Note: the PDK is modified. The flow below ran on IHP SG13G2 with a modified .lib file, in which the cells' delays, pin capacitances and power were randomly rescaled. The results are therefore not those of the original IHP SG13G2. The other PDK files (.lef, .gds, wire RC) are unchanged.

===== src/rtl/v_row_assembler_pkg.sv =====
// Shared types for the V-row assembler: the V row type, the element width,
// the default maximum row count and the FSM state encoding.
`ifndef MAX_SEQ_LENGTH
`define MAX_SEQ_LENGTH 8
`endif

package v_row_assembler_pkg;

  localparam int ELEM_WIDTH  = 8;
  localparam int V_VEC_ELEMS = 16;

  typedef logic [V_VEC_ELEMS*ELEM_WIDTH-1:0] V_VECTOR_T;

  typedef enum logic [1:0] {
    S_IDLE = 2'd0,
    S_FILL = 2'd1,
    S_PUSH = 2'd2,
    S_DONE = 2'd3
  } v_asm_state_t;

endpackage


===== src/rtl/v_beat_packer.sv =====
// Row register plus beat index: drops each accepted beat into its slot of
// the row and flags when the current beat is the last one of the row.
module v_beat_packer
  import v_row_assembler_pkg::*;
#(
  parameter int BEAT_ELEMS = 8
) (
  input  logic                           clk,
  input  logic                           rst_n,
  input  logic                           clear,
  input  logic                           write,
  input  logic [BEAT_ELEMS*ELEM_WIDTH-1:0] beat_data,
  output V_VECTOR_T                      row,
  output logic                           last_beat
);

  localparam int VEC_ELEMS     = $bits(V_VECTOR_T) / ELEM_WIDTH;
  localparam int BEATS_PER_ROW = VEC_ELEMS / BEAT_ELEMS;
  localparam int BEAT_W        = BEAT_ELEMS * ELEM_WIDTH;
  localparam int IDX_W         = (BEATS_PER_ROW > 1) ? $clog2(BEATS_PER_ROW) : 1;

  logic [IDX_W-1:0] beat_idx;

  assign last_beat = (beat_idx == IDX_W'(BEATS_PER_ROW - 1));

  // The index wraps on the last beat so the next row starts at slot 0
  // without needing an explicit clear between rows of the same tile.
  always_ff @(posedge clk or negedge rst_n) begin
    if (!rst_n) begin
      row      <= '0;
      beat_idx <= '0;
    end else if (clear) begin
      row      <= '0;
      beat_idx <= '0;
    end else if (write) begin
      for (int b = 0; b < BEATS_PER_ROW; b++) begin
        if (beat_idx == IDX_W'(b)) begin
          row[b*BEAT_W +: BEAT_W] <= beat_data;
        end
      end
      beat_idx <= last_beat ? '0 : beat_idx + IDX_W'(1);
    end
  end

endmodule


===== src/rtl/v_row_assembler.sv =====
// Packs narrow INT8 read-return beats into full V rows, pushes each row into
// the V FIFO and pulses done once the requested number of rows is written.
module v_row_assembler
  import v_row_assembler_pkg::*;
#(
  parameter int BEAT_ELEMS = 8,
  parameter int NUM_ROWS   = `MAX_SEQ_LENGTH
) (
  input  logic                              clk,
  input  logic                              rst_n,
  input  logic                              start,
  input  logic [$clog2(NUM_ROWS):0]         num_rows,
  input  logic                              beat_valid,
  output logic                              beat_ready,
  input  logic [BEAT_ELEMS*ELEM_WIDTH-1:0]  beat_data,
  output logic                              write_enable,
  input  logic                              sram_ready,
  output V_VECTOR_T                         write_data,
  output logic                              busy,
  output logic                              done,
  output logic [$clog2(NUM_ROWS):0]         rows_written
);

  localparam int CNT_W = $clog2(NUM_ROWS) + 1;

  v_asm_state_t     state;
  logic [CNT_W-1:0] rows_target;
  logic [CNT_W-1:0] start_count;
  logic             beat_fire;
  logic             packer_clear;
  logic             last_beat;
  logic             last_row;

  // Oversized requests are clamped to what the V FIFO tile can hold.
  assign start_count  = (num_rows > CNT_W'(NUM_ROWS)) ? CNT_W'(NUM_ROWS) : num_rows;
  assign beat_fire    = beat_valid && beat_ready;
  assign packer_clear = (state == S_IDLE) && start;
  assign last_row     = ((rows_written + CNT_W'(1)) == rows_target);

  v_beat_packer #(
    .BEAT_ELEMS (BEAT_ELEMS)
  ) u_packer (
    .clk       (clk),
    .rst_n     (rst_n),
    .clear     (packer_clear),
    .write     (beat_fire),
    .beat_data (beat_data),
    .row       (write_data),
    .last_beat (last_beat)
  );

  // Handshake outputs are registered alongside the state so that no input
  // reaches an output combinationally.
  always_ff @(posedge clk or negedge rst_n) begin
    if (!rst_n) begin
      state        <= S_IDLE;
      rows_target  <= '0;
      rows_written <= '0;
      beat_ready   <= 1'b0;
      write_enable <= 1'b0;
      busy         <= 1'b0;
      done         <= 1'b0;
    end else begin
      case (state)
        S_IDLE: begin
          if (start) begin
            rows_target  <= start_count;
            rows_written <= '0;
            busy         <= 1'b1;
            if (start_count == '0) begin
              state <= S_DONE;
              done  <= 1'b1;
            end else begin
              state      <= S_FILL;
              beat_ready <= 1'b1;
            end
          end
        end

        S_FILL: begin
          if (beat_fire && last_beat) begin
            state        <= S_PUSH;
            beat_ready   <= 1'b0;
            write_enable <= 1'b1;
          end
        end

        S_PUSH: begin
          if (sram_ready) begin
            rows_written <= rows_written + CNT_W'(1);
            write_enable <= 1'b0;
            if (last_row) begin
              state <= S_DONE;
              done  <= 1'b1;
            end else begin
              state      <= S_FILL;
              beat_ready <= 1'b1;
            end
          end
        end

        S_DONE: begin
          state <= S_IDLE;
          done  <= 1'b0;
          busy  <= 1'b0;
        end

        default: begin
          state        <= S_IDLE;
          beat_ready   <= 1'b0;
          write_enable <= 1'b0;
          busy         <= 1'b0;
          done         <= 1'b0;
        end
      endcase
    end
  end

endmodule


===== config.mk =====
export PLATFORM = ihp-sg13g2
export DESIGN_NAME = v_row_assembler
export DESIGN_NICKNAME = d
export VERILOG_FILES = /design/src/rtl/v_row_assembler_pkg.sv /design/src/rtl/v_beat_packer.sv /design/src/rtl/v_row_assembler.sv
export SDC_FILE = /design/constraint.sdc
export NUM_CORES = 1
export LEC_CHECK = 0
export BUFFER_PORTS_ARGS = -buffer_cell sg13g2_buf_2
export CAP_MARGIN = 10
export CORE_MARGIN = 20
export CORE_UTILIZATION = 35
export DETAILED_ROUTE_END_ITERATION = 10
export LIB_FILES = /design/modified/sg13g2_stdcell_typ_1p20V_25C.lib
export PLACE_DENSITY = 0.62
export REMOVE_ABC_BUFFERS = 1
export SYNTH_ARGS = -nofsm -noshare
export SYNTH_HDL_FRONTEND = slang
export SYNTH_SLANG_ARGS = --single-unit

===== constraint.sdc =====
create_clock -name clk -period 1.35 [get_ports clk]
set_input_delay 0.27 -clock clk [delete_from_list [all_inputs] [get_ports clk]]
set_output_delay 0.27 -clock clk [all_outputs]
set_load 0.01 [all_outputs]

===== ihp-sg13g2_excerpts/config.mk =====
# Some lines of ihp-sg13g2/config.mk
# The design's config.mk overrides what is set with ?=.
export DONT_USE_CELLS += \
sg13g2_lgcp_1 \
sg13g2_sighold \
sg13g2_slgcp_1 \
sg13g2_dfrbp_2
export CORE_MARGIN ?= 17.5
export PLACE_DENSITY ?= 0.65
export MIN_ROUTING_LAYER    ?= Metal2
export MAX_ROUTING_LAYER    ?= Metal5

===== ihp-sg13g2_excerpts/tech.lef =====
# Some lines of ihp-sg13g2/lef/sg13g2_tech.lef
LAYER Metal1
  TYPE ROUTING ;
  DIRECTION HORIZONTAL ;
  PITCH 0.42 ;
  WIDTH 0.16 ;
END Metal1
LAYER Metal2
  TYPE ROUTING ;
  DIRECTION VERTICAL ;
  PITCH 0.48 ;
  WIDTH 0.20 ;
END Metal2
LAYER Metal3
  TYPE ROUTING ;
  DIRECTION HORIZONTAL ;
  PITCH 0.42 ;
  WIDTH 0.20 ;
END Metal3
LAYER Metal4
  TYPE ROUTING ;
  DIRECTION VERTICAL ;
  PITCH 0.48 ;
  WIDTH 0.20 ;
END Metal4
LAYER Metal5
  TYPE ROUTING ;
  DIRECTION HORIZONTAL ;
  PITCH 0.42 ;
  WIDTH 0.20 ;
END Metal5
# Some lines of ihp-sg13g2/lef/sg13g2_stdcell.lef
SITE CoreSite
  CLASS CORE ;
  SIZE 0.48 BY 3.78 ;
END CoreSite

===== ihp-sg13g2_excerpts/setRC.tcl =====
# Some lines of ihp-sg13g2/setRC.tcl
# kohm/um and pF/um, for estimates until the routed wires are extracted.
set_layer_rc -layer Metal2 -resistance 2.53519E-03 -capacitance 1.69121E-04
set_layer_rc -layer Metal3 -resistance 1.54329E-03 -capacitance 1.82832E-04
set_layer_rc -layer Metal4 -resistance 6.31424E-04 -capacitance 1.66454E-04
set_layer_rc -layer Metal5 -resistance 6.84051E-04 -capacitance 8.57431E-05
set_wire_rc -signal -resistance 2.07259E-03 -capacitance 1.73072E-04
set_wire_rc -clock -resistance 2.48603E-03 -capacitance 1.44812E-04

===== ihp-sg13g2_excerpts/modified/cells.lib =====
/* modified .lib: these are not the original PDK's values */
/* Excerpt of the modified library that the flow read. Cells: for some kinds of gate, the type with
   the most total area after synthesis of run 1. Some cells of the worst setup path after layout of
   run 1 are included. Delay tables are given for some arcs of that path, cut to the rows and
   columns near its slews and loads. Where several tables fit an arc's edges, the slowest sets its
   delay; tables that set no delay on this path are left out. The other tables are samples, cut to
   their first index points. Other cells, attributes and tables are omitted. */
/* /design/modified/sg13g2_stdcell_typ_1p20V_25C.lib (modified) */
library (sg13g2_stdcell_typ_1p20V_25C) {
  delay_model : table_lookup;
  capacitive_load_unit (1,pf);
  leakage_power_unit : "1pW";
  time_unit : "1ns";
  voltage_unit : "1V";
  nom_voltage : 1.2;
  power_lut_template (POWER_7x7ds1) {
    variable_1 : input_transition_time;
    variable_2 : total_output_net_capacitance;
  }
  lu_table_template (TIMING_DELAY_7x7ds1) {
    variable_1 : input_net_transition;
    variable_2 : total_output_net_capacitance;
  }
  power_lut_template (passive_POWER_7x1ds1) {
    variable_1 : input_transition_time;
  }
  cell (sg13g2_a21oi_1) {
    area : 9.072;
    cell_leakage_power : 169.426;
    pin (Y) {
      direction : "output";
      function : "!((A1*A2)+B1)";
      internal_power () {
        related_pin : "B1";
        rise_power (POWER_7x7ds1) {
          index_1 ("0.0186, 0.0966");
          index_2 ("0.001, 0.0234");
          values ( \
            "0.0034615, 0.00415215", \
            "0.00336975, 0.00376802" \
          );
        }
      }
    }
    pin (A1) {
      direction : "input";
      capacitance : 0.00325503;
    }
    pin (A2) {
      direction : "input";
      capacitance : 0.00329345;
    }
    pin (B1) {
      direction : "input";
      capacitance : 0.00310855;
    }
  }
  cell (sg13g2_a221oi_1) {
    area : 14.5152;
    pin (Y) {
      direction : "output";
      function : "!((A1*A2)+(B1*B2)+C1)";
      timing () {
        related_pin : "A2";
        timing_sense : negative_unate;
        timing_type : combinational;
        when : "(A1 * B1 * !B2 * !C1)";
        cell_rise (TIMING_DELAY_7x7ds1) {
          index_1 ("0.0186, 0.0966");
          index_2 ("0.001, 0.0234");
          values ( \
            "0.149462, 0.401032", \
            "0.187599, 0.440752" \
          );
        }
      }
    }
    pin (A1) {
      direction : "input";
      capacitance : 0.00320387;
    }
    pin (A2) {
      direction : "input";
      capacitance : 0.00324267;
    }
    pin (B1) {
      direction : "input";
      capacitance : 0.00315849;
    }
    pin (B2) {
      direction : "input";
      capacitance : 0.00326224;
    }
    pin (C1) {
      direction : "input";
      capacitance : 0.00308437;
    }
  }
  cell (sg13g2_and2_1) {
    area : 9.072;
    cell_leakage_power : 156.875;
    pin (X) {
      direction : "output";
      function : "(A*B)";
      timing () {
        related_pin : "B";
        timing_sense : positive_unate;
        timing_type : combinational;
        cell_fall (TIMING_DELAY_7x7ds1) {
          index_1 ("0.0186, 0.0966, 0.174");
          index_2 ("0.001, 0.0234");
          values ( \
            "0.0639026, 0.122684", \
            "0.101261, 0.161218", \
            "0.125696, 0.187055" \
          );
        }
      }
    }
    pin (A) {
      direction : "input";
      capacitance : 0.00190692;
    }
    pin (B) {
      direction : "input";
      capacitance : 0.00190209;
    }
  }
  cell (sg13g2_buf_2) {
    area : 9.072;
    cell_leakage_power : 152.498;
    pin (X) {
      direction : "output";
      function : "A";
      timing () {
        related_pin : "A";
        timing_sense : positive_unate;
        timing_type : combinational;
        cell_rise (TIMING_DELAY_7x7ds1) {
          index_1 ("0.0186, 0.0966, 0.174");
          index_2 ("0.001, 0.0468, 0.078");
          values ( \
            "0.0627965, 0.141346, 0.190363", \
            "0.104729, 0.18449, 0.233453", \
            "0.131861, 0.21328, 0.262319" \
          );
        }
      }
    }
    pin (A) {
      direction : "input";
      capacitance : 0.00206922;
    }
  }
  cell (sg13g2_dfrbpq_1) {
    area : 48.9888;
    cell_leakage_power : 622.83;
    pin (Q) {
      direction : "output";
      function : "IQ";
      timing () {
        related_pin : "CLK";
        timing_sense : non_unate;
        timing_type : rising_edge;
        cell_rise (TIMING_DELAY_7x7ds1) {
          index_1 ("0.0186, 0.0966, 0.174");
          index_2 ("0.001, 0.0234, 0.039");
          values ( \
            "0.214147, 0.303532, 0.362875", \
            "0.26562, 0.355792, 0.415294", \
            "0.300786, 0.390793, 0.450279" \
          );
        }
      }
    }
    pin (CLK) {
      direction : "input";
      capacitance : 0.00279738;
      internal_power () {
        rise_power (passive_POWER_7x1ds1) {
          index_1 ("0.0186, 0.0966, 0.174");
          values ( \
            "0.0195528, 0.0188691, 0.0189158" \
          );
        }
      }
    }
    pin (D) {
      direction : "input";
      capacitance : 0.00143382;
    }
    pin (RESET_B) {
      direction : "input";
      capacitance : 0.00513753;
    }
    ff (IQ,IQN) {
      clear : "RESET_B'";
      clocked_on : "CLK";
      next_state : "D";
    }
  }
  cell (sg13g2_inv_1) {
    area : 5.4432;
    cell_leakage_power : 64.2633;
    pin (Y) {
      direction : "output";
      function : "!(A)";
      timing () {
        related_pin : "A";
        timing_sense : negative_unate;
        timing_type : combinational;
        cell_rise (TIMING_DELAY_7x7ds1) {
          index_1 ("0.0186, 0.0966");
          index_2 ("0.001, 0.0234");
          values ( \
            "0.0183026, 0.0755582", \
            "0.0354517, 0.113367" \
          );
        }
      }
    }
    pin (A) {
      direction : "input";
      capacitance : 0.00266673;
    }
  }
  cell (sg13g2_mux2_1) {
    area : 18.144;
    cell_leakage_power : 201.998;
    pin (X) {
      direction : "output";
      function : "(!S*A0)+(S*A1)";
      timing () {
        related_pin : "A0";
        timing_sense : positive_unate;
        timing_type : combinational;
        cell_rise (TIMING_DELAY_7x7ds1) {
          index_1 ("0.0186, 0.0966, 0.174");
          index_2 ("0.001, 0.0234");
          values ( \
            "0.0738744, 0.139909", \
            "0.107082, 0.173428", \
            "0.12968, 0.196861" \
          );
        }
      }
    }
    pin (A0) {
      direction : "input";
      capacitance : 0.00291958;
    }
    pin (A1) {
      direction : "input";
      capacitance : 0.00302884;
    }
    pin (S) {
      direction : "input";
      capacitance : 0.00530283;
    }
  }
  cell (sg13g2_nand2_1) {
    area : 7.2576;
    cell_leakage_power : 103.182;
    pin (Y) {
      direction : "output";
      function : "!(A*B)";
      internal_power () {
        related_pin : "B";
        rise_power (POWER_7x7ds1) {
          index_1 ("0.0186, 0.0966");
          index_2 ("0.001, 0.0234");
          values ( \
            "0.00257032, 0.00276473", \
            "0.00236931, 0.00258536" \
          );
        }
      }
    }
    pin (A) {
      direction : "input";
      capacitance : 0.0032611;
    }
    pin (B) {
      direction : "input";
      capacitance : 0.00336528;
    }
  }
  cell (sg13g2_nand4_1) {
    area : 10.8864;
    pin (Y) {
      direction : "output";
      function : "!(A*B*C*D)";
      timing () {
        related_pin : "D";
        timing_sense : negative_unate;
        timing_type : combinational;
        cell_fall (TIMING_DELAY_7x7ds1) {
          index_1 ("0.174, 0.3294");
          index_2 ("0.001, 0.0234");
          values ( \
            "0.142945, 0.354183", \
            "0.172314, 0.400037" \
          );
        }
      }
    }
    pin (A) {
      direction : "input";
      capacitance : 0.00324426;
    }
    pin (B) {
      direction : "input";
      capacitance : 0.00340168;
    }
    pin (C) {
      direction : "input";
      capacitance : 0.00342285;
    }
    pin (D) {
      direction : "input";
      capacitance : 0.00338925;
    }
  }
  cell (sg13g2_nor2b_1) {
    area : 9.072;
    cell_leakage_power : 194.084;
    pin (Y) {
      direction : "output";
      function : "!(A+!B_N)";
      timing () {
        related_pin : "A";
        timing_sense : negative_unate;
        timing_type : combinational;
        cell_rise (TIMING_DELAY_7x7ds1) {
          index_1 ("0.0186, 0.0966, 0.174");
          index_2 ("0.001, 0.0234");
          values ( \
            "0.0342623, 0.163045", \
            "0.0565065, 0.197259", \
            "0.0684978, 0.229698" \
          );
        }
      }
    }
    pin (A) {
      direction : "input";
      capacitance : 0.00304042;
    }
    pin (B_N) {
      direction : "input";
      capacitance : 0.00235657;
    }
  }
  cell (sg13g2_o21ai_1) {
    area : 9.072;
    cell_leakage_power : 129.173;
    pin (Y) {
      direction : "output";
      function : "!((A1+A2)*B1)";
      timing () {
        related_pin : "A1";
        timing_sense : negative_unate;
        timing_type : combinational;
        cell_rise (TIMING_DELAY_7x7ds1) {
          index_1 ("0.0186, 0.0966");
          index_2 ("0.001, 0.0234, 0.039");
          values ( \
            "0.0815466, 0.272825, 0.4038", \
            "0.116325, 0.312359, 0.44368" \
          );
        }
      }
    }
    pin (A1) {
      direction : "input";
      capacitance : 0.00320297;
    }
    pin (A2) {
      direction : "input";
      capacitance : 0.00317357;
    }
    pin (B1) {
      direction : "input";
      capacitance : 0.00304915;
    }
  }
  cell (sg13g2_or2_1) {
    area : 9.072;
    cell_leakage_power : 113.746;
    pin (X) {
      direction : "output";
      function : "(A+B)";
      timing () {
        related_pin : "A";
        timing_sense : positive_unate;
        timing_type : combinational;
        cell_rise (TIMING_DELAY_7x7ds1) {
          index_1 ("0.0186, 0.0966, 0.174");
          index_2 ("0.001, 0.0234");
          values ( \
            "0.0755314, 0.163937", \
            "0.125331, 0.214438", \
            "0.157446, 0.247718" \
          );
        }
      }
    }
    pin (A) {
      direction : "input";
      capacitance : 0.00227125;
    }
    pin (B) {
      direction : "input";
      capacitance : 0.00211335;
    }
  }
  cell (sg13g2_xnor2_1) {
    area : 14.5152;
    cell_leakage_power : 206.453;
    pin (Y) {
      direction : "output";
      function : "!(A^B)";
      timing () {
        related_pin : "A";
        timing_sense : non_unate;
        timing_type : combinational;
        cell_rise (TIMING_DELAY_7x7ds1) {
          index_1 ("0.0186, 0.0966, 0.174");
          index_2 ("0.001, 0.0234, 0.039");
          values ( \
            "0.0854019, 0.292672, 0.433865", \
            "0.128642, 0.343175, 0.48494", \
            "0.155504, 0.386796, 0.529786" \
          );
        }
      }
    }
    pin (A) {
      direction : "input";
      capacitance : 0.00573423;
    }
    pin (B) {
      direction : "input";
      capacitance : 0.00519008;
    }
  }
}

(results with the modified .lib)
## Word level (Yosys, flattened, before mapping)

Index checks and enable logic that the tools add are counted.

| storage, ports and cells | value |
|---|---|
| flip-flop bits (word level) | 143 |
| input port bits | 73 |
| output and inout bits | 136 |
| word-level logic and storage cells | 79 |

| operators by class | value |
|---|---|
| $add $sub $neg | 2 |
| order comparisons | 1 |
| equal/unequal tests | 12 |
| multiplexer cells | 33 |
| reductions and logical operators | 21 |

Operators with widths:

| kind | count |
|---|---|
| 128-bit 2-to-1 mux | 2 |
| 64-bit 2-to-1 mux | 2 |
| 1-bit 2-to-1 mux | 15 |
| 2-bit != test (second input constant) | 7 |
| 4-bit 2-to-1 mux | 3 |
| 2-bit 2-to-1 mux | 5 |
| 2-bit nonzero test | 5 |
| 3-bit AND reduction | 3 |
| 2-bit case mux with 4 select lines | 1 |
| 4-bit case mux with 2 select lines | 1 |
| 2-bit AND reduction | 4 |
| 1-bit case mux with 3 select lines | 2 |
| 6-bit AND reduction | 1 |
| 3-bit nonzero test | 2 |
| 5-bit AND reduction | 1 |
| 4-bit by 1-bit adder with 4-bit output (second input constant) | 1 |
| 2-bit equality test (second input constant) | 2 |
| 4-bit equality test | 1 |
| 4-bit > comparator (second input constant) | 1 |
| 4-bit logical NOT | 1 |
| 1-bit case mux with 2 select lines | 2 |
| 1-bit logical AND | 3 |
| 2-bit by 1-bit equality test with 1-bit output (second input constant) | 1 |
| 2-bit logical NOT | 1 |
| 2 further kinds | 2 |

## Longest topological paths before layout

Gate-level depths: netlist of run 1.

| depth | value |
|---|---|
| word-level depth | 6 |
| mapped depth | 7 |
| mapped depth without buffers | 4 |

## Modules after synthesis

Synthesis of run 1 repeated with hierarchy kept, for this count alone.

| unflattened totals | value |
|---|---|
| cells, all modules | 583 |
| area, all modules | 12793.2 µm² |

By module, submodules not included:

| module | instances | cells each | area an instance (µm²) | sequential area each (µm²) |
|---|---|---|---|---|
| v_beat_packer | 1 | 489 | 11260.2 | 6319.6 |
| v_row_assembler | 1 | 94 | 1533.0 | 685.8 |

## Worst setup path after synthesis of run 1

OpenSTA, ideal clock, no wires.

| timing | value |
|---|---|
| path type | register to register |
| from | register rows_written[1] |
| to | register done |
| library setup time | 160 ps |
| arrival time | 1017 ps |
| data required time | 1190 ps |
| path slack | 173 ps |
| cell stages (with the launch flop) | 6 |
| buffers on the path | 1 |
| clock period less this slack | 1177 ps |
| cell sequence | dfrbpq_1 buf_2 xnor2_1 mux2_2 a221oi_1 and2_1 |

| between the ends | value |
|---|---|
| cells in the longest elaborated chain, start to end | 4 |

RTL lines:

| element | RTL line | source |
|---|---|---|
| from (decl) | v_row_assembler.sv:21 | `output logic [$clog2(NUM_ROWS):0] rows_written` |
| from (signal assigned) | v_row_assembler.sv:90 | `rows_written <= rows_written + CNT_W'(1);` |
| 4-bit by 1-bit adder with 4-bit output | v_row_assembler.sv:38 | `assign last_row = ((rows_written + CNT_W'(1)) == rows_target);` |
| 4-bit equality test | v_row_assembler.sv:38 |  |
| 2-bit != test (no source line) | -- |  |
| 5-bit AND reduction (no source line) | -- |  |
| to (signal assigned) | v_row_assembler.sv:62 | `done <= 1'b0;` |
| to (signal assigned) | v_row_assembler.sv:72 | `done <= 1'b1;` |
| to (signal assigned) | v_row_assembler.sv:94 | `done <= 1'b1;` |
| to (decl) | v_row_assembler.sv:20 | `output logic done,` |

Every way passes these cells.
A chain may end at the register's enable or synchronous reset.

## Worst setup path in the final report of run 1

| timing | value |
|---|---|
| from | register state[1] |
| to | register state[1] |

| between the ends | value |
|---|---|
| cells in the longest elaborated chain, start to end | 3 |
| elaborated cells between the ends (all ways) | 9 |
| those cells by class | eq/ne (6); mux (1); reduce/logical (2) |

RTL lines:

| element | RTL line | source |
|---|---|---|
| from (decl) | v_row_assembler.sv:26 | `v_asm_state_t state;` |
| from (signal assigned) | v_row_assembler.sv:56 | `state <= S_IDLE;` |
| from (signal assigned) | v_row_assembler.sv:71 | `state <= S_DONE;` |
| from (signal assigned) | v_row_assembler.sv:74 | `state <= S_FILL;` |
| 2-bit by 1-bit equality test with 1-bit output, or another cell as far along | v_row_assembler.sv:64 | `case (state)` |
| 2-bit != test (no source line) | -- |  |
| 3-bit AND reduction (no source line) | -- |  |

Parallel ways exist; a longest one is shown, timed or not.

## The excerpt's cells in the synthesized netlist of run 1

Cells by type:

| cell type | count | total area (µm²) |
|---|---|---|
| dfrbpq_1 | 143 | 7005.4 |
| nand2_1 | 266 | 1930.5 |
| a21oi_1 | 132 | 1197.5 |
| buf_2 | 32 | 290.3 |
| mux2_1 | 5 | 90.7 |
| o21ai_1 | 8 | 72.6 |
| xnor2_1 | 4 | 58.1 |
| nand4_1 | 4 | 43.5 |
| and2_1 | 4 | 36.3 |
| nor2b_1 | 4 | 36.3 |
| a221oi_1 | 2 | 29.0 |
| inv_1 | 5 | 27.2 |
| or2_1 | 2 | 18.1 |
| other types (17) | 46 | 565.9 |
| total | 657 | 11401.5 |

## Worst setup path after layout of run 1, arc by arc

Extracted parasitics: loads include the wires, and delays are computed at the effective capacitance, not at the whole load.

| launch | value |
|---|---|
| path type | register to register |
| launch clock arrival | 0.3829 ns |

Arc by arc:

| cell type | pins | edges | input wire delay (ns) | input transition (ns) | fanout | load capacitance (pF) | arc delay (ns) |
|---|---|---|---|---|---|---|---|
| dfrbpq_1 | CLK->Q | rise->rise | 0.0000 | 0.0276 | 3 | 0.0171 | 0.2842 |
| buf_2 | A->X | rise->rise | 0.0004 | 0.1061 | 7 | 0.0360 | 0.1688 |
| nand2_2 | A->Y | rise->fall | 0.0002 | 0.0934 | 2 | 0.0084 | 0.0761 |
| a221oi_1 | A2->Y | fall->rise | 0.0001 | 0.0551 | 2 | 0.0074 | 0.2395 |
| nand4_1 | D->Y | rise->fall | 0.0001 | 0.1994 | 2 | 0.0087 | 0.2214 |
| and2_1 | B->X | fall->fall | 0.0001 | 0.1527 | 1 | 0.0029 | 0.1242 |

| at the end point | value |
|---|---|
| arrival time | 1.4981 ns |
| data required time | 1.5785 ns |
| path slack | 0.0804 ns |

(results with the modified .lib)
==> results by group, run 1 <==
Logic synthesis
  – Sequential share of the synthesized area: around three fifths
  – Top-area cell type share of the netlist area: between 60% and 70%
  – Synth cell types: 30
  – #FFs+latches synth: 143
  – Synth area leaders: dfrbpq_1 61%, nand2_1 17%, a21oi_1 11%
  – Post-Syn Instances: 657
  – Syn Area/Cell: about 17 um^2
  – Yosys top cell by area: dfrbpq_1
  – Area of the mapped netlist: between 10000 and 15000 um^2
  – Synth Warn #: 1

STA
  – Pins over their fanout limit: 1
  – Final min period: approximately 1.3 ns
  – Period utilization: a little over nine tenths
  – Clock Skews: between 0.003 and 0.004 ns
  – Setup violations, final: 0
  – Least-Margin Pin Slew: around 0.28 ns
  – RSZ-0062 raised after global routing: false
  – Max Slew Vio Count: 0
  – Final Hold Vio Count: 0
  – Fmax: just under 0.8 GHz
  – Slew HR: around nine tenths
  – Setup TNS: 0 ns

Place
  – RD Place Congestion: approximately 0.56
  – Number of port buffers: between 200 and 250
  – Post-DP HPWL: between 20 and 25 mm
  – Placed Area: ~14000 um^2

Cells and area
  – Fin nets: roughly 1.1k
  – FILL cells: 1904
  – Register Area: approximately 7000 um^2
  – Area delta synth->final: 35.89%
  – Share of cells above drive strength 1: around a third
  – Area used by multi-input combinational logic: 3774 um^2
  – Antenna diode count: 0
  – Post-route cell area: 15490 um^2

Critical path
  – Endpoint class of the critical path: flop
  – CP arrival: about 1.5 ns
  – Worst setup SP type: flop
  – CP Max Fanout: 7
  – R2R cell count: 5
  – Slowest cell on the critical path: dfrbpq_1
  – Reg2reg start: state[1]
  – Flop2flop setup slack: between 0.08 and 0.09 ns
  – Worst path required time: around 1.6 ns
  – Critical Path Max Stage Delay: 0.28 ns
  – Crit path cell chain: buf_2 -> nand2_2 -> a221oi_1 -> nand4_1 -> and2_1
  – WS Path Type: flop to flop
  – Capturing point of the worst reg2reg path: state[1]

Power and ir drop
  – Switching part of the total: roughly a tenth
  – Peak VDD IR: approximately 0.014 V
  – Register share of total power: 62.8%
  – Clock power share: a little over a third
  – Internal power: between 10000 and 15000 uW
  – P_sw: 1557 uW
  – Combinational share of power: 1.3%
  – Pwr per Cell Area: between 1000 and 1500 nW/um^2
  – Static Leak: 1.176 uW
  – Total chip power: roughly 16000 uW

Clock tree
  – H-tree depth: 5
  – CTS tree: built
  – Clock Sinks: 143
  – Clock Latency Late Sink: a little under 0.4 ns
  – CTS buffer count: 49
  – Reg clk slew, reported paths: 0.03 ns
  – Clk buf depth: 3
  – Root buffer cell: buf_8
  – Hold Buf Count CTS: 0

Drt
  – Detailed-route wire length per cell: between 20 and 30 um
  – Vias: roughly 5.7k
  – DR iter-0 viols: between 200 and 250
  – Post-detailed-routing wire length: between 20 and 30 mm
  – Via/cell ratio: 5.639
  – Antenna viol nets, final: 0
  – # DRC: 0
  – DRT Pass-1 Iters: 6

Die
  – Tap cells: 0
  – Initial Utilization: a little over a third
  – Die W: 220.5 um
  – I/O pin total: roughly 210
  – Die height: between 200 and 250 um
  – Area of the die: between 40000 and 50000 um^2
  – Rows: 47
  – Core Box Area: 31980 um^2

Min path
  – Min-Delay Endpoint: u_packer.row[66]
  – Worst Hold Depth: 3
  – Hold Crit Class: input pin to flop
  – Hold Startpoint: beat_data[2]

Global routing
  – Initial antenna violation count: 0
  – First-pass GRT wire length: roughly 44 mm
  – Vias in the first global route: 6061
  – Remaining Overflow, GRT: 0
  – Total track usage: under 10%
  – Largest net degree at the start of global routing: 17

Run
  – Max Cap Violations: 0

Outcome
  – Status: finished with violations
  – Failing checks: fanout limit
==> synth_stat cells <==
cell type	n
a22oi_1	4
inv_2	1
inv_1	5
nor4_1	1
buf_2	32
xnor2_1	4
mux2_1	5
buf_4	9
a221oi_1	2
o21ai_1	8
nand2b_1	3
nand2_1	266
dfrbpq_1	143
xor2_1	1
and2_1	4
nand2_2	1
mux2_2	1
a21oi_1	132
nand3b_1	2
or2_1	2
nand4_1	4
nor2_1	4
or4_2	1
nor3_1	1
buf_8	3
nor2b_1	4
buf_16	1
and3_1	1
nand3_1	3
buf_1	9
==> repair_timing <==
action / in CTS / in global routing
setup buffers: 0 / 2
pin swaps: 0 / 1
endpoints found under the setup margin: 6 / 108
resized for setup: 4 / 20
==> power groups by stage <==
| stage | clock network, uW | registers, uW | logic [uW] |
|---|---|---|---|
| floorplan | 0 | 10200 | 19.8 |
| global placement | 0 | 10200 | 208 |
| detailed placement | 0 | 10200 | 208 |
| CTS | 5860 | 10100 | 210 |
| global route | 6070 | 10100 | 228 |
| finish | 5810 | 10100 | 208 |
==> stage by stage <==
| stage | worst slack (ns) | std cells | hold WS (ns) | utilization, % |
|---|---|---|---|---|
| after global routing | 0.004604 | 1002 | 0.07493 | 48.45 |
| after global placement | -0.06307 | 936 | 0.3799 | 42.75 |
| after floorplan | -2.220 | 603 | 0.3840 | - |
| after CTS | 0.01008 | 1000 | 0.06928 | 48.16 |
| after detailed placement | -0.06439 | 936 | 0.3836 | 42.75 |
| final | 0.08044 | 1002 | 0.1034 | 48.45 |
==> cell families (layout without fill, tap and decap cells) <==
group	after synthesis	in the layout	share of synthesized area, %
DFF	143	143	61.44
muxes	6	6	0.9707
AOI/OAI and AO/OA	146	146	11.77
xor gates and xnor gates	5	5	0.6365
and+or+nand+nor	297	297	19.59
buffers and inverters	60	405	5.586
==> metal layers <==
| metal | wire (um) | GRT usage [%] | up-vias |
|---|---|---|---|
| Metal4 | 349 | 0 | 0 |
| Metal5 | 0 | 0 | - |
| Metal3 | 13380 | 13.11 | 65 |
| Metal2 | 14800 | 19.04 | 2637 |
| Metal1 | - | - | 2948 |
==> sequential cells by signal (all words and copies together) (netlist names) <==
register            cells
u_packer.row          128
rows_target             4
rows_written            4
state                   2
beat_ready              1
busy                    1
done                    1
u_packer.last_beat      1
write_enable            1
==> cell type report <==
cell class / instances / area share (%)
inverter: 6 / 0.2225
clock buffer: 64 / 11.11
timing repair buffer: 335 / 19.08
multi-input combinational: 454 / 24.36
sequential: 143 / 45.23
==> cells in the final DEF, fill, tap and decap left out, drive strengths merged <==
| cell type | Yosys | routed |
|---|---|---|
| mux2 | 6 | 6 |
| xor2 | 1 | 1 |
| nor4 | 1 | 1 |
| and2 | 4 | 4 |
| a221oi | 2 | 2 |
| nand3b | 2 | 2 |
| nor2 | 4 | 4 |
| or2 | 2 | 2 |
| nor2b | 4 | 4 |
| xnor2 | 4 | 4 |
| nand3 | 3 | 3 |
| nand4 | 4 | 4 |
| nand2 | 267 | 267 |
| buf | 54 | 399 |
| o21ai | 8 | 8 |
| dfrbpq | 143 | 143 |
| nand2b | 3 | 3 |
| inv | 6 | 6 |
| a21oi | 132 | 132 |
| a22oi | 4 | 4 |
| nor3 | 1 | 1 |
| and3 | 1 | 1 |
| or4 | 1 | 1 |
==> how the worst max path moves through the flow <==
stage | startpoint | to | slack (ns)
after CTS | state[1] | u_packer.row[80] | 0.01
after global placement | start | u_packer.row[80] | -0.06
after floorplan | state[1] | rows_target[0] | -2.22
after detailed placement | beat_valid | u_packer.row[30] | -0.06
final | state[1] | state[1] | 0.08
after global routing | state[1] | state[1] | 0.005
==> worst max-delay path: cells and delay by family (launching register included) <==
family	cells	cell delay [ns]
buf+inv	1	0.17
simple gates	3	0.42
compound gates	1	0.24
flops	1	0.28
Note: power is estimated with default switching activity, not from simulation.
==> run 2, diff against run 1 <==
- ABC_AREA: unset -> 1
- CORE_UTILIZATION: 35 -> 50
- PLACE_DENSITY: 0.62 -> 0.83
(results with the modified .lib)
==> run 2 against run 1 <==
Effect of this change:
- the flow still finishes with violations (fanout limit)
- maximum frequency shrank 2.0%
- final cell count grew 2.2%
- count of clock-buffer cells in the layout did not move
- first-iteration DRC count is 62% higher
- critical path depth increased by 5
- area after synthesis fell by 0.80%
- routed wire length decreased by 5.5%
- largest cell class unchanged
- largest power group unchanged
==> results by group, run 2 <==
Run
  – Max Cap Violations: 0

Die
  – Core Box Area: 22150 um^2
  – Rows: 39
  – Die W: ~190 um
  – Die height: roughly 190 um
  – Initial Utilization: about 50%
  – Tap cells: 0
  – I/O pin total: between 200 and 250
  – Area of the die: approximately 36000 um^2

Logic synthesis
  – Area of the mapped netlist: 11310 um^2
  – Post-Syn Instances: about 670
  – Top-area cell type share of the netlist area: between 60% and 70%
  – Mux cell area share after synthesis: 0%
  – Yosys top cell by area: dfrbpq_1
  – Post-synth top cells: 149 x inv_1, 143 x dfrbpq_1, 137 x o21ai_1
  – Sequential share of the synthesized area: about 62%
  – Synth Flop Type: dfrbpq_1
  – Most common cell in the synthesized netlist: inv_1
  – Synth cell types: 19
  – XOR/XNOR Fraction of Synth Area: 0%
  – #FFs+latches synth: roughly 140
  – Simple-gate share of the synthesized area: roughly 14%
  – Compound-Gate Fraction of Synth Area: 11.60%
  – Synth Warn #: 1
  – Syn Area/Cell: 16.93 um^2
  – Synth area leaders: dfrbpq_1 62%, o21ai_1 11%, nand3_1 10%
  – Largest family of logic cells by synthesized area: simple AND/OR/NAND/NOR gates

Critical path
  – R2R cell count: 10
  – Slowest cell on the critical path: dfrbpq_2
  – Worst path required time: roughly 1.5 ns
  – Worst setup SP type: flop
  – Endpoint class of the critical path: flop
  – Crit path cell chain: nor2_2 -> inv_1 -> nor2_2 -> inv_2 -> buf_1 -> buf_4 -> buf_2 -> buf_2 -> nand3_1 -> o21ai_1
  – CP arrival: 1.49 ns
  – CP Max Fanout: 7
  – Critical Path Max Stage Delay: around 0.26 ns
  – WS Path Type: flop to flop

STA
  – Fmax: 0.7720 GHz
  – Clock Skews: ~0.0075 ns
  – Slew HR: between 80% and 90%
  – Least-Margin Pin Slew: ~0.27 ns
  – RSZ-0062 raised after global routing: true
  – Fin worst setup slack: between 0.05 and 0.06 ns
  – Final min period: 1.295 ns
  – Setup violations, final: 0
  – Period utilization: 95.95%
  – Max Slew Vio Count: 0
  – Pins over their fanout limit: 1
  – Final Hold Vio Count: 0

Power and ir drop
  – P_sw: approximately 5300 uW
  – Register share of total power: a little under three fifths
  – Clock power share: about a fifth
  – Combinational share of power: between 20% and 30%
  – Internal power: 22840 uW
  – Static Leak: roughly 0.56 uW
  – Switching part of the total: approximately a fifth
  – Pwr per Cell Area: about 1800 nW/um^2
  – Total chip power: 28140 uW
  – Peak VDD IR: approximately 0.026 V

Drt
  – Vias: 5672
  – Antenna viol nets, final: 0
  – # DRC: 0
  – Via/cell ratio: approximately 5.5
  – Post-detailed-routing wire length: between 20 and 30 mm
  – DR WL Metal4: about 700 um
  – DR iter-0 viols: 367
  – Detailed-route wire length per cell: 26.34 um
  – Metal2 WL: 14.24 mm
  – DR WL Metal3: between 10 and 15 mm
  – DRT Pass-1 Iters: 4

Cells and area
  – Most frequent cells in the layout: 247 x buf_2, 149 x inv_1, 138 x dfrbpq_1
  – FILL cells: roughly 950
  – Core Util, Final: between 70% and 80%
  – Share of cells above drive strength 1: a little over a third
  – Post-route cell area: 15820 um^2
  – Commonest non-fill, non-tap cell in the layout: buf_2
  – Fin nets: 1084
  – Antenna diode count: 0
  – Area delta synth->final: 39.83%
  – Top Registers: u_packer.row (128), rows_target (4), rows_written (4)
  – Number of flip-flops in the largest register: approximately 130
  – Largest Register: u_packer.row
  – Final Non-Filler Cells: ~1k

Global routing
  – First-pass GRT wire length: ~40 mm
  – Total track usage: around 9.7%
  – Vias in the first global route: approximately 5.7k
  – Initial antenna violation count: 0
  – Remaining Overflow, GRT: 0
  – Largest net degree at the start of global routing: 17

Clock tree
  – Root buffer cell: buf_8
  – Clock Latency Late Sink: approximately 0.39 ns
  – Clk buf depth: 3
  – H-tree depth: 5
  – Clock Sinks: between 100 and 150
  – Reg clk slew, reported paths: ~0.03 ns
  – CTS tree: built
  – Hold Buf Count CTS: 0
  – CTS buffer count: between 40 and 50

Place
  – DP Worst Slack: -0.07003 ns
  – Number of port buffers: around 210
  – Placed Cells: 957
  – Placed Area: 13670 um^2
  – Post-DP HPWL: ~21 mm
  – RD Place Congestion: ~0.58

Min path
  – Hold Crit Class: input pin to flop
  – Worst Hold Depth: 3

Outcome
  – Status: finished with violations
  – Failing checks: fanout limit
## run 2: path summary, 6_finish.rpt
check	start	to	slack [ns]
hold reg to reg	u_packer.row[54]	u_packer.row[54]	0.38
setup reg to reg	state[0]	u_packer.row[55]	0.05
min in group asynchronous	rst_n	u_packer.row[39]	0.24
hold / removal	beat_data[3]	u_packer.row[3]	0.10
max in group asynchronous	rst_n	u_packer.row[126]	0.54
setup / recovery	state[0]	u_packer.row[55]	0.05
## run 2: timing repair
action / in CTS / in global routing
resized for setup: 7 / 57
setup buffers: 1 / 3
pin swaps: 2 / 8
endpoints found under the setup margin: 12 / 112
## run 2: critical path, delay by kind of cell (launching register included)
kind | cells | cell delay [ns]
buffers and inverters | 6 | 0.56
flip-flops | 1 | 0.26
AND/OR/NAND/NOR | 3 | 0.20
AO/OA/AOI/OAI | 1 | 0.08
## run 2: power groups by stage
stage	Combinational (uW)	Clock [uW]	Sequential (uW)
finish	6570	5790	15800
global route	7140	6030	15900
floorplan	2420	0	16100
CTS	5940	5800	15800
detailed placement	5850	0	15800
global placement	5710	0	15800
## run 2: routing by layer
metal	up-vias	part of all wire, %	GRT usage (%)
Metal1	2965	-	-
Metal2	2574	53	24.14
Metal3	133	45	15.44
Metal4	0	2.6	0.1361
Metal5	-	0	0
## run 2: metrics by stage
step	setup TNS, ns	hold slack, ns
finish	0	0.1020
global route	-0.1125	0.07412
CTS	-0.006098	0.08177
detailed placement	-0.7848	0.3742
global placement	-0.1846	0.3702
floorplan	-350.41	0.3732
## run 2: area by class of cell
cell class                      count  area (um^2)  area share, %
Clock buffer                       64         1722          10.89
Inverter                          150        818.3          5.174
Multi-Input combinational cell    331         2961          18.72
Sequential cell                   143         7014          44.35
Timing Repair Buffer              336         3300          20.87
## run 2: kinds of logic after synthesis
| logic type | after synthesis |
|---|---|
| buffers and inverters | 194 |
| and+or+nand+nor | 187 |
| AOI/OAI and AO/OA | 144 |
| DFF | 143 |
==> run 3, diff against run 2 <==
- CELL_PAD_IN_SITES_DETAIL_PLACEMENT: unset -> 0
- CELL_PAD_IN_SITES_GLOBAL_PLACEMENT: unset -> 2
- CORE_UTILIZATION: 50 -> 33
- PLACE_DENSITY: 0.83 -> 0.85
(results with the modified .lib)
==> run 3 against run 2 <==
Effect of this change:
- the flow still finishes with violations (fanout limit)
- sequential share of layout area increased by 0.12 points
- combinational power decreased by 2%
- non-clock buffer count increased by 11
- clock power about the same
- routed wire length increased by 4.5%
- setup slack got worse by 0.0038 ns
- count of clock-buffer cells in the layout unchanged
- via count decreased by 3.1%
- die area increased by 40%
- critical path type unchanged
- largest power group unchanged
==> results by group, run 3 (same netlist as run 2, synthesis figures left out) <==
Outcome
  – Status: finished with violations
  – Failing checks: fanout limit

Clock tree
  – Reg clk slew, reported paths: ~0.03 ns
  – H-tree depth: 5
  – CTS tree: built
  – Root buffer cell: buf_8
  – CTS buffer count: 49
  – Clock Sinks: 143
  – Clock Latency Late Sink: between 0.3 and 0.4 ns
  – Clk buf depth: 3

Power and ir drop
  – Switching part of the total: 18.66%
  – Register share of total power: a little under three fifths
  – Internal power: about 23000 uW
  – Combinational share of power: 23.0%
  – Peak VDD IR: approximately 0.022 V
  – Pwr per Cell Area: roughly 1800 nW/um^2
  – Clock power share: 20.7%
  – Total chip power: 27940 uW
  – Static Leak: 1.261 uW
  – P_sw: about 5200 uW

STA
  – Slew HR: just under 90%
  – RSZ-0062 raised after global routing: true
  – Pins over their fanout limit: 1
  – Least-Margin Pin Slew: between 0.2 and 0.3 ns
  – Fmax: roughly 0.77 GHz
  – Period utilization: 96.24%
  – Max Slew Vio Count: 0
  – Final min period: ~1.3 ns
  – Final Hold Vio Count: 0
  – Hold WS: just under 0.1 ns
  – Setup violations, final: 0
  – Clock Skews: approximately 0.0066 ns
  – Setup TNS: 0 ns

Critical path
  – CP arrival: approximately 1.5 ns
  – Capturing point of the worst reg2reg path: u_packer.row[58]
  – WS Path Type: flop to flop
  – R2R cell count: 10
  – Crit path cell chain: nor2_2 -> inv_1 -> nor2_2 -> inv_4 -> o21ai_1 -> buf_2 -> buf_8 -> buf_4 -> nand3_1 -> o21ai_1
  – Reg2reg start: state[1]
  – Slowest cell on the critical path: dfrbpq_2
  – Crit. Startpoint: state[1]
  – CP Max Fanout: 8
  – Worst setup SP type: flop
  – Buf/Inv on CP: 5
  – Delay-heaviest family, CP: buffers and inverters
  – Critical Path Max Stage Delay: ~0.26 ns
  – Flop2flop setup slack: between 0.05 and 0.06 ns
  – Endpoint class of the critical path: flop
  – Worst path required time: approximately 1.5 ns

Drt
  – Post-detailed-routing wire length: ~28 mm
  – # DRC: 0
  – Vias: 5497
  – Via/cell ratio: around 5.3
  – Detailed-route wire length per cell: ~27 um
  – DR iter-0 viols: just under 200
  – DRT Pass-1 Iters: 4
  – Antenna viol nets, final: 0

Die
  – Die height: between 200 and 250 um
  – Die W: roughly 230 um
  – Rows: between 40 and 50
  – I/O pin total: around 210
  – Core Box Area: ~34000 um^2
  – Tap cells: 0
  – Area of the die: between 50000 and 60000 um^2
  – Initial Utilization: about a third

Cells and area
  – Largest Register: u_packer.row
  – Fin nets: roughly 1.1k
  – Most frequent cells in the layout: 250 x buf_2, 149 x inv_1, 141 x dfrbpq_1
  – Post-route cell area: between 15000 and 20000 um^2
  – Top Registers: u_packer.row (128), rows_target (4), rows_written (4)
  – Number of flip-flops in the largest register: between 100 and 150
  – Area delta synth->final: 39.33%
  – Share of cells above drive strength 1: between 30% and 40%
  – Commonest non-fill, non-tap cell in the layout: buf_2
  – Antenna diode count: 0

Global routing
  – Largest net degree at the start of global routing: 17
  – Total track usage: under 10%
  – Remaining Overflow, GRT: 0
  – Initial antenna violation count: 0
  – First-pass GRT wire length: about 42 mm
  – Vias in the first global route: between 5k and 6k

Place
  – Placed Area: about 14000 um^2
  – Post-DP HPWL: between 20 and 25 mm
  – Number of port buffers: between 200 and 250
  – RD Place Congestion: around 0.55

Min path
  – Hold Startpoint: beat_data[45]
  – Min-Delay Endpoint: u_packer.row[45]
  – Worst Hold Depth: 3
  – Hold Crit Class: input pin to flop

Run
  – Max Cap Violations: 0
[run 3: cell types whose count changed in the layout (fill, tap and decap cells not counted), sizes merged]
| cell | change |
|---|---|
| buf | +11 |
[run 3: final cells by class]
cell class,count,area [um^2]
Sequential cell,143,7009
Clock buffer,64,1722
Inverter,150,821.9
Fill cell,2026,17770
Timing Repair Buffer,347,3264
Multi-Input combinational cell,331,2943
[run 3: how the worst max path moves through the flow]
stage          slack, ns  cells after the start          endpoint
2_1_floorplan      -3.63                      4   u_packer.row[0]
3_3_place_gp       -0.13                      7  u_packer.row[15]
3_5_place_dp       -0.12                      7  u_packer.row[62]
4_1_cts            0.006                     10  u_packer.row[49]
5_1_grt            -0.06                     10  u_packer.row[58]
6_report            0.05                     10  u_packer.row[58]
[run 3: worst register-to-register path: stages, from the launching register on]
cell and delay (ns):
dfrbpq_2 0.26, nor2_2 0.06, inv_1 0.04, nor2_2 0.08, inv_4 0.04, o21ai_1 0.05, buf_2 0.14, buf_8 0.11
buf_4 0.13, nand3_1 0.12, o21ai_1 0.09
[run 3: power by group through the flow]
| stage | sequential (uW) | clock, uW | combinational [uW] |
|---|---|---|---|
| 2_1_floorplan | 16100 | 0 | 2420 |
| 3_3_place_gp | 15800 | 0 | 5900 |
| 3_5_place_dp | 15800 | 0 | 5940 |
| 4_1_cts | 15800 | 5850 | 6080 |
| 5_1_grt | 15900 | 6070 | 7080 |
| 6_report | 15700 | 5780 | 6420 |
[run 3: what timing repair did]
action,4_1_cts,5_1_grt
pin swaps,1,3
hold buffers,0,0
setup buffers,5,3
gates resized for setup,8,42
setup endpoints to repair,55,89
[run 3: per-stage QoR]
step / worst slack (ns) / cells / util [%]
after floorplan: -3.633 / 624 / -
after global placement: -0.1285 / 964 / 40.86
after detailed placement: -0.1205 / 964 / 40.86
after CTS: 0.006371 / 1033 / 46.24
after global routing: -0.05881 / 1035 / 47.00
final: 0.05082 / 1035 / 47.00
[run 3: layer usage]
metal	routed length [um]	up-vias	global-route usage [%]
Metal5	0	-	0
Metal4	148	0	0
Metal3	13360	38	12.59
Metal2	14660	2471	17.11
Metal1	-	2988	-
